**config.mk**
```make
export PLATFORM = asap7
export DESIGN_NAME = bus_drive_decoder
export DESIGN_NICKNAME = d
export VERILOG_FILES = /design/src/rtl/bus_drive_decoder.sv
export SDC_FILE = /design/constraint.sdc
export NUM_CORES = 1
export LEC_CHECK = 0
export BUFFER_PORTS_ARGS = -buffer_cell BUFx2_ASAP7_75t_R
export CAP_MARGIN = 25
export CORE_UTILIZATION = 35
export CORNER = WC
export DETAILED_ROUTE_END_ITERATION = 10
export SLEW_MARGIN = 20
export SYNTH_ARGS = -nofsm -noshare
export SYNTH_HDL_FRONTEND = slang
export SYNTH_SLANG_ARGS = --single-unit
```
**constraint.sdc**
```tcl
# times in ps, capacitances in fF
create_clock -name clk -period 580 [get_ports clk]
set_clock_uncertainty 15 [all_clocks]
set_input_delay 29 -clock clk [delete_from_list [all_inputs] [get_ports clk]]
set_output_delay 29 -clock clk [all_outputs]
set_load 1 [all_outputs]
```
**src/rtl/bus_drive_decoder.sv**
```systemverilog
// Index-to-one-hot bus source driver with break-before-make gaps between different sources.
// Define BUS_SEL_CHECK_EN to add the sel_fb loopback compare and the sticky sel_err flag.
module bus_drive_decoder #(
    parameter int IDX_W      = 5,
    parameter int LEN_W      = 4,
    parameter int GAP_CYCLES = 1,
    localparam int N         = 2**IDX_W
) (
    input  logic             clk,
    input  logic             clr,
    input  logic             req_valid,
    output logic             req_ready,
    input  logic [IDX_W-1:0] req_idx,
    input  logic [LEN_W-1:0] req_len,
    output logic [N-1:0]     drive_out,
    output logic             busy,
    output logic             done
`ifdef BUS_SEL_CHECK_EN
    ,
    input  logic [IDX_W-1:0] sel_fb,
    output logic             sel_err
`endif
);

    localparam int GAP_W = (GAP_CYCLES > 1) ? $clog2(GAP_CYCLES) : 1;

    typedef enum logic [1:0] {IDLE, GAP, DRIVE} state_t;

    state_t           state, state_n;
    logic [IDX_W-1:0] idx_q, idx_n;
    logic [LEN_W-1:0] cnt, cnt_n;
    logic [GAP_W-1:0] gap_cnt, gap_n;
    logic [N-1:0]     drive_n;
    logic             accept;

    always_ff @(posedge clk) begin
        if (clr) begin
            state     <= IDLE;
            idx_q     <= '0;
            cnt       <= '0;
            gap_cnt   <= '0;
            drive_out <= '0;
        end else begin
            state     <= state_n;
            idx_q     <= idx_n;
            cnt       <= cnt_n;
            gap_cnt   <= gap_n;
            drive_out <= drive_n;
        end
    end

    always_comb begin
        state_n = state;
        idx_n   = idx_q;
        cnt_n   = cnt;
        gap_n   = gap_cnt;
        accept  = req_valid && req_ready;
        case (state)
            IDLE: begin
                if (accept) begin
                    state_n = DRIVE;
                    idx_n   = req_idx;
                    cnt_n   = req_len;
                end
            end
            DRIVE: begin
                if (cnt != '0) begin
                    cnt_n = cnt - 1'b1;
                end else if (accept) begin
                    idx_n = req_idx;
                    cnt_n = req_len;
                    // Only a change of source needs the bus released first.
                    if (req_idx == idx_q || GAP_CYCLES == 0) begin
                        state_n = DRIVE;
                    end else begin
                        state_n = GAP;
                        gap_n   = GAP_W'(GAP_CYCLES - 1);
                    end
                end else begin
                    state_n = IDLE;
                end
            end
            GAP: begin
                if (gap_cnt == '0) begin
                    state_n = DRIVE;
                end else begin
                    gap_n = gap_cnt - 1'b1;
                end
            end
            default: state_n = IDLE;
        endcase
    end

    // drive_out is registered, so its next value follows the next state.
    always_comb begin
        done      = (state == DRIVE) && (cnt == '0);
        busy      = (state != IDLE);
        req_ready = (state == IDLE) || done;
        drive_n   = (state_n == DRIVE) ? (N'(1) << idx_n) : '0;
    end

`ifdef BUS_SEL_CHECK_EN
    always_ff @(posedge clk) begin
        if (clr) begin
            sel_err <= 1'b0;
        end else if (state == DRIVE && sel_fb != idx_q) begin
            sel_err <= 1'b1;
        end
    end
`endif

endmodule

```
==> results of run 1 <==
[sequential cells by signal, summed over array words and instances, names as in the netlist]
name,cells
cnt,4
drive_out,32
idx_q,5
state,2
[cell type report]
type	count	area share (%)
Multi-Input combinational cell	113	36.5
Sequential cell	43	36.2
Timing Repair Buffer	60	12.6
Tap cell	66	5.56
Inverter	41	5.18
Clock buffer	7	3.58
Clock inverter	1	0.337
[metrics by stage]
| stage | instances | power (µW) | utilization, % | cell area (µm²) | hold slack, ps |
|---|---|---|---|---|---|
| final | 331 | 161 | 43.4 | 34.6 | 6.20 |
| after global routing | 331 | 166 | 43.4 | 34.6 | 4.46 |
| after CTS | 329 | 162 | 43.2 | 34.5 | 0.0557 |
| after detailed placement | 311 | 104 | 40.6 | 32.4 | 33.4 |
| after global placement | 311 | 104 | 40.6 | 32.4 | 33.8 |
| after floorplan | 207 | 102 | - | 28.4 | 5.32 |
[metal layers]
layer / track usage, % / wire (µm)
M3: 9.17 / 212
M2: 10.2 / 177
M4: 2.35 / 52
M6: 0 / 0
M7: 0 / 0
M5: 1.51 / 15
[path summary, 6_finish.rpt]
kind / start / end / slack [ps] / cells after the start
worst min register to register: idx_q[2] / idx_q[2] / 101 / 2
worst max-delay path: cnt[0] / drive_out[27] / 77 / 6
worst max register to register: cnt[0] / drive_out[27] / 77 / 6
worst min-delay path: req_valid / state[0] / 6 / 5
[kinds of logic after synthesis]
logic type	after synthesis	synth area share, %
buffers and inverters	51	11.4
flip-flops	43	44.1
XOR/XNOR	3	1.69
AO/OA/AOI/OAI	37	15.5
AND/OR/NAND/NOR	73	27.3
[what timing repair did]
action | 4_1_cts | 5_1_grt
hold buffers | 10 | 2
hold endpoints to repair | 7 | 2
setup buffers | 0 | 0
[power groups by stage]
| stage | clock (µW) | combinational [µW] | sequential, µW |
|---|---|---|---|
| 6_report | 59.2 | 27.4 | 74.6 |
| 3_5_place_dp | 0 | 26.3 | 77.5 |
| 5_1_grt | 62.0 | 28.9 | 74.9 |
| 4_1_cts | 60.3 | 27.3 | 74.6 |
| 3_3_place_gp | 0 | 26.2 | 77.6 |
| 2_1_floorplan | 0 | 25.0 | 76.7 |
[critical path, cell delays in order (launching register included)]
cell and delay, ps:
DFFHQNx1 122, AND4x2 75, OA211x2 73, BUFx2 58, AND3x1 53, OA211x2 53
AND2x4 30
[placed cells by master (no fill, tap or decap)]
master,Yosys,layout
OR2x4,1,1
NOR3x1,1,1
AND2x4,11,11
NOR2x1,3,3
OR2x2,2,2
DFFHQNx1,43,43
BUFx24,0,2
OA211x2,13,13
OA21x2,6,6
AO21x1,3,3
OR4x1,1,1
INVx1,41,41
AO32x1,2,2
XOR2x2,3,3
AO22x1,1,1
AND5x1,1,1
AND3x1,18,18
NAND2x1,7,7
AND3x4,4,4
OAI22x1,4,4
AND2x2,17,17
NAND2x2,1,1
AOI21x1,3,3
INVx6,0,1
OR3x1,4,4
AND4x2,2,2
AOI22x1,1,1
BUFx2,1,65
OA22x2,4,4
==> results_dict.tcl, run 1 <==
set metrics [dict create \
    floorplan.die.height_um 11.0 \
    syn_inst 207 \
    clk_path_buf_depth 2 \
    synth_seq_cells 43 \
    maxSlewHeadroom_pct 59.5 \
    cap_violations 0 \
    grt.total_usage_pct 4.75 \
    synth.area.top_cells "DFFHQNx1 (44%), INVx1 (6.3%), AND2x4 (5.6%), AND3x1 (5.5%), OA211x2 (5.3%)" \
    worstSkewPairLatency_ps 84 \
    setup_viol 0 \
    grt-ovfl-total 0 \
    grt_first_pass_wirelength_um 758 \
    clock_power_share_pct 36.7 \
    drt_pass1_iterations 3 \
    drc 0 \
    hpwlAfterDp_um 360 \
    finalWorstSetupSlack_ps 77.4 \
    switchingPower_uw 40.3 \
    synth_top_area_cell "DFFHQNx1" \
    async_reset_ff_share_pct 0 \
    antenna_cells 0 \
    routabilityCongestion 0.517 \
    worstMarginPinSlew_ps 130 \
    fmax_mhz 1990 \
    viasPerCell 5.50 \
    vias 1819 \
    critical_path_arrival_ps 550 \
    die_area_um2 121 \
    multi_input_area_um2 12.7 \
    area_delta_synth_final_pct 21.8 \
    layout-drive-gt1-share_pct 49.8 \
    cp.required_ps 627 \
    internal_power_uw 120 \
    hold_violations 0 \
    tns_ps 0 \
    leakage_uw 0.477 \
    dieWidth_um 11.0 \
    synth.most_common_cell "DFFHQNx1" \
    fillers 406 \
    clkTransAtPathRegs_ps 69 \
    period_share_pct 86.6 \
    wl_per_cell_um 1.38 \
    final_antenna_net_count 0 \
    start_util_pct 35.6 \
    grt_start_max_net_pins 17 \
    clock-sinks 43 \
    power_frac_comb_pct 17.0 \
    yosysUniqueCellTypes 32 \
    synth_commonest_cells "DFFHQNx1 (43), INVx1 (41), AND3x1 (18)" \
    hold_path.class "primary input to flip-flop" \
    slew_viol_final 0 \
    drt-total-wl_um 456 \
    fin_crit_ps 503 \
    crit_type "flip-flop to flip-flop" \
    cts_tree "built" \
    cp_max_fo 12 \
    synth-seq-area-share_pct 44.1 \
    avgSynthCellArea_um2 0.137 \
    port_buffers 46 \
    cts-root-buf "BUFx2" \
    synth_fp_nets 219 \
    core_area_um2 79.9 \
    synth.top_cell.area_share_pct 44.1 \
    cts.repair.resized 0 \
    netlist_area_um2 28.4 \
    grt_pass1_vias 1726 \
    fp-row-count 33 \
    synthFlopType "DFFHQNx1" \
    critPathCaptureType "flip-flop" \
    start_kind "flip-flop" \
    ios 47 \
    sw_frac_of_total_pct 25.0 \
    rsz0062_at_grt "false" \
    h-tree-depth 2 \
    drt_iter0_markers 52 \
    power_density_nw_per_um2 4650 \
    p_seq_share_pct 46.3 \
    status "completed" \
    seq_area_um2 12.5 \
    peakVddDrop_uv 1670 \
    yosysWarnings 1 \
    cts_buffers 5 \
    nNetsFinal 276 \
    dp_slack_ps 96.0 \
]
Note: power is estimated with default switching activity, not from simulation.
==> run 2, diff against run 1 <==
Clock period 580 ps to 640 ps, I/O delays scaled along.
==> results_dict.tcl, run 2 (synthesis results as in run 1) <==
set metrics [dict create \
    cts_setup_buffers 0 \
    core_area_um2 79.9 \
    cts_tree "built" \
    grt_pass1_vias 1662 \
    regMostFlops "drive_out" \
    grt_first_pass_wirelength_um 728 \
    drt_pass1_iterations 3 \
    h-tree-depth 2 \
    hold_violations 0 \
    grt-ovfl-total 0 \
    period_share_pct 79.6 \
    clock-sinks 43 \
    area_delta_synth_final_pct 19.3 \
    routabilityCongestion 0.522 \
    cts_buffers 5 \
    final_util_pct 42.5 \
    vias 1776 \
    power_density_nw_per_um2 4020 \
    setup_viol 0 \
    drc 0 \
    cap_violations 0 \
    final_cell_mix "BUFx2 (60), DFFHQNx1 (43), INVx1 (41), AND3x1 (18), AND2x2 (17)" \
    clkTransAtPathRegs_ps 59 \
    critical_path_arrival_ps 555 \
    wl_per_cell_um 1.40 \
    leakage_uw 0.463 \
    viasPerCell 5.46 \
    cts-root-buf "BUFx2" \
    floorplan.die.height_um 11.0 \
    fp-row-count 33 \
    cp_max_fo 17 \
    hpwlAfterDp_um 351 \
    tns_ps 0 \
    start_kind "flip-flop" \
    final_antenna_net_count 0 \
    antenna_cells 0 \
    grt.total_usage_pct 4.59 \
    maxSlewHeadroom_pct 41.5 \
    rsz0062_at_grt "false" \
    hold_path.class "primary input to flip-flop" \
    layout-drive-gt1-share_pct 48.6 \
    fin_crit_ps 509 \
    reg.largest.list "drive_out: 32 flops, idx_q: 5 flops, cnt: 4 flops" \
    clk_path_buf_depth 2 \
    slew_viol_final 0 \
    ios 47 \
    peakVddDrop_uv 1300 \
    worstMarginPinSlew_ps 187 \
    crit_type "flip-flop to flip-flop" \
    port_buffers 46 \
    drt-total-wl_um 456 \
    die_area_um2 121 \
    start_util_pct 35.6 \
    cp.required_ps 685 \
    worstSkewPairLatency_ps 81 \
    drt_iter0_markers 42 \
    final_common_cell "BUFx2" \
    dieWidth_um 11.0 \
    status "completed" \
    critPathCaptureType "flip-flop" \
    fmax_mhz 1960 \
    largest_register_ff_count 32 \
    grt_start_max_net_pins 18 \
    nNetsFinal 270 \
]
[run 2: cell count changes in the layout (fill, tap and decap cells not counted)]
cell / previous run / this run
BUFx24: 2 / 1
BUFx2: 65 / 60
BUFx10: 0 / 1
INVx6: 1 / 0
[run 2: cell type report]
cell class,instances,area [µm²]
fill,447,45.9
multi-input combinational,113,12.7
sequential,43,12.5
timing repair buffer,54,3.94
tap,66,1.92
inverter,41,1.79
clock buffer,8,1.08
[run 2: routing by layer]
metal / part of all wire [%] / vias up / GRT usage [%] / wire length (µm)
M1: - / 771 / - / -
M2: 40 / 906 / 9.41 / 181
M3: 48 / 77 / 8.94 / 217
M4: 9.2 / 22 / 2.41 / 42
M5: 3.1 / 0 / 1.68 / 14
M6: 0 / 0 / 0 / 0
M7: 0 / - / 0 / 0
[run 2: path summary, 6_finish.rpt]
check             start             to  slack (ps)  cells past startpoint
min reg2reg    idx_q[2]       idx_q[2]         101                      2
max reg2reg      cnt[0]  drive_out[18]         131                      5
min          req_idx[2]       idx_q[2]           5                      4
max              cnt[0]  drive_out[18]         131                      5
[run 2: power breakdown]
part           total (µW)  switching, µW  internal (µW)
Clock                44.6           19.7           24.8
Combinational        24.3           12.3           11.6
Sequential           67.5           2.28           65.1
Total                 136           34.3            102
[run 2: what timing repair did]
| action | 4_1_cts | 5_1_grt |
|---|---|---|
| resized for setup | 0 | 0 |
| hold buffers | 8 | 0 |
| hold endpoints to repair | 6 | 0 |
[run 2: through the flow]
stage	setup WS (ps)	total power (µW)	cells	hold slack [ps]	instance area, µm²
after floorplan	184	92.1	207	8.32	28.4
after global placement	142	93.7	309	35.5	32.3
after detailed placement	134	93.8	309	35.8	32.3
after CTS	129	137	325	2.32	33.9
after global routing	105	140	325	2.09	33.9
final	131	136	325	4.83	33.9
[run 2: worst max-delay path, cell delays in order, from the launching register on]
cell      delay, ps
DFFHQNx1        119
AND4x2           74
OA211x2          88
OA22x2           55
OA21x2           75
AND3x4           57
==> run 3, diff against run 2 <==
Clock period 640 ps to 440 ps, I/O delays scaled along.
==> results_dict.tcl, run 3 (synthesis results as in run 1) <==
set metrics [dict create \
    status "completed" \
    grt_first_pass_wirelength_um 770 \
    critPathCaptureType "flip-flop" \
    drc 0 \
    fp-row-count 33 \
    port_buffers 46 \
    cts_buffers 5 \
    crit_type "flip-flop to flip-flop" \
    vias 1878 \
    largest_register_ff_count 32 \
    cts_tree "built" \
    final_antenna_net_count 0 \
    crit_slowest_cell "DFFHQNx1" \
    final_util_pct 45.3 \
    cap_violations 0 \
    final_cell_mix "BUFx2 (79), DFFHQNx1 (42), INVx1 (41), AND3x1 (17), AND2x2 (16)" \
    reg2reg_to "drive_out[12]" \
    core_area_um2 79.9 \
    ios 47 \
    drt-total-wl_um 475 \
    clkTransAtPathRegs_ps 60 \
    cp-endpoint "drive_out[12]" \
    crit_chain "AND4x2 > OA211x2 > BUFx6f > OA22x2 > AND2x2 > AND3x4" \
    r2r-start "cnt[3]" \
    routabilityCongestion 0.521 \
    drt_iter0_markers 32 \
    die_area_um2 121 \
    slew_viol_final 0 \
    period_share_pct 98.4 \
    grt.total_usage_pct 4.85 \
    maxSlewHeadroom_pct 64.2 \
    multi_input_area_um2 12.9 \
    clk_path_buf_depth 2 \
    final_common_cell "BUFx2" \
    hold_violations 0 \
    tns_ps 0 \
    hpwlAfterDp_um 355 \
    fmax_mhz 2310 \
    leakage_uw 0.509 \
    finalWorstSetupSlack_ps 7.04 \
    reg2regPathDepth 6 \
    viasPerCell 5.38 \
    drt_pass1_iterations 4 \
    layout-drive-gt1-share_pct 54.1 \
    floorplan.die.height_um 11.0 \
    critical_path_arrival_ps 480 \
    nNetsFinal 294 \
    worstSkewPairLatency_ps 81 \
    cp.required_ps 487 \
    hold_path.class "primary input to flip-flop" \
    fin_crit_ps 433 \
    grt_start_max_net_pins 17 \
    power_density_nw_per_um2 5660 \
    reg.largest.list "drive_out: 32 flops, idx_q: 5 flops, cnt: 4 flops" \
    rsz0062_at_grt "true" \
    start_kind "flip-flop" \
    grt-ovfl-total 0 \
    wl_per_cell_um 1.36 \
    worstMarginPinSlew_ps 115 \
    area_delta_synth_final_pct 27.1 \
    startpoint "cnt[3]" \
    peakVddDrop_uv 1910 \
    antenna_cells 0 \
    dp_slack_ps -2.72 \
    p_total_uw 205 \
    setup_viol 0 \
    cp_max_fo 7 \
    grt_pass1_vias 1788 \
    worst-r2r-setup-slack_ps 7 \
    start_util_pct 35.6 \
    regMostFlops "drive_out" \
    cpPeakStageDelay_ps 93 \
    seq_area_um2 12.6 \
    fillers 452 \
    cts-root-buf "BUFx2" \
    h-tree-depth 2 \
    dieWidth_um 11.0 \
    clock-sinks 43 \
]
run 3: worst min path at each step:
| stage | startpoint | depth (start not counted) | end | slack (ps) |
|---|---|---|---|---|
| 6_report | req_valid | 5 | state[0] | 6 |
| 5_1_grt | req_len[1] | 4 | cnt[1] | 0.8 |
| 4_1_cts | req_len[1] | 4 | cnt[1] | 3 |
| 3_5_place_dp | clr | 2 | cnt[0] | 27 |
| 3_3_place_gp | clr | 2 | cnt[0] | 27 |
| 2_1_floorplan | clr | 1 | cnt[0] | -2 |
run 3: per-stage QoR:
| stage | hold WS, ps | area [µm²] | std cells |
|---|---|---|---|
| 2_1_floorplan | -1.68 | 28.6 | 207 |
| 3_3_place_gp | 26.9 | 33.3 | 321 |
| 3_5_place_dp | 27.0 | 33.3 | 321 |
| 4_1_cts | 2.59 | 35.5 | 343 |
| 5_1_grt | 0.828 | 36.1 | 349 |
| 6_report | 6.12 | 36.1 | 349 |
run 3: critical path: cells and delay by family (launching register included):
kind	cells	cell delay, ps
buffers and inverters	1	37
DFF	1	93
AOI/OAI and AO/OA	2	111
and+or+nand+nor	3	155
run 3: layout make-up:
type,count,share of cell area [%]
multi-input combinational,113,35.6
sequential,43,34.7
timing repair buffer,78,16.4
tap,66,5.32
inverter,41,4.96
clock buffer,8,2.99
run 3: what timing repair did:
item                                    CTS  global route
endpoints found under the hold margin     9             0
cloned                                    0             1
resized for setup                         0             4
pin swaps                                 0             8
setup buffers                             2             5
endpoints found under the setup margin   16            32
hold buffers                             12             0
run 3: routing by layer:
layer | wire length, µm | track usage [%]
M6 | 0 | 0
M4 | 52 | 2.58
M3 | 217 | 9.24
M5 | 17 | 1.92
M7 | 0 | 0
M2 | 187 | 10.0
run 3: report_power, final:
group	internal [µW]	switching [µW]
Sequential	94.8	2.02
Combinational	21.7	21.1
Clock	36.1	28.6
Total	153	51.7
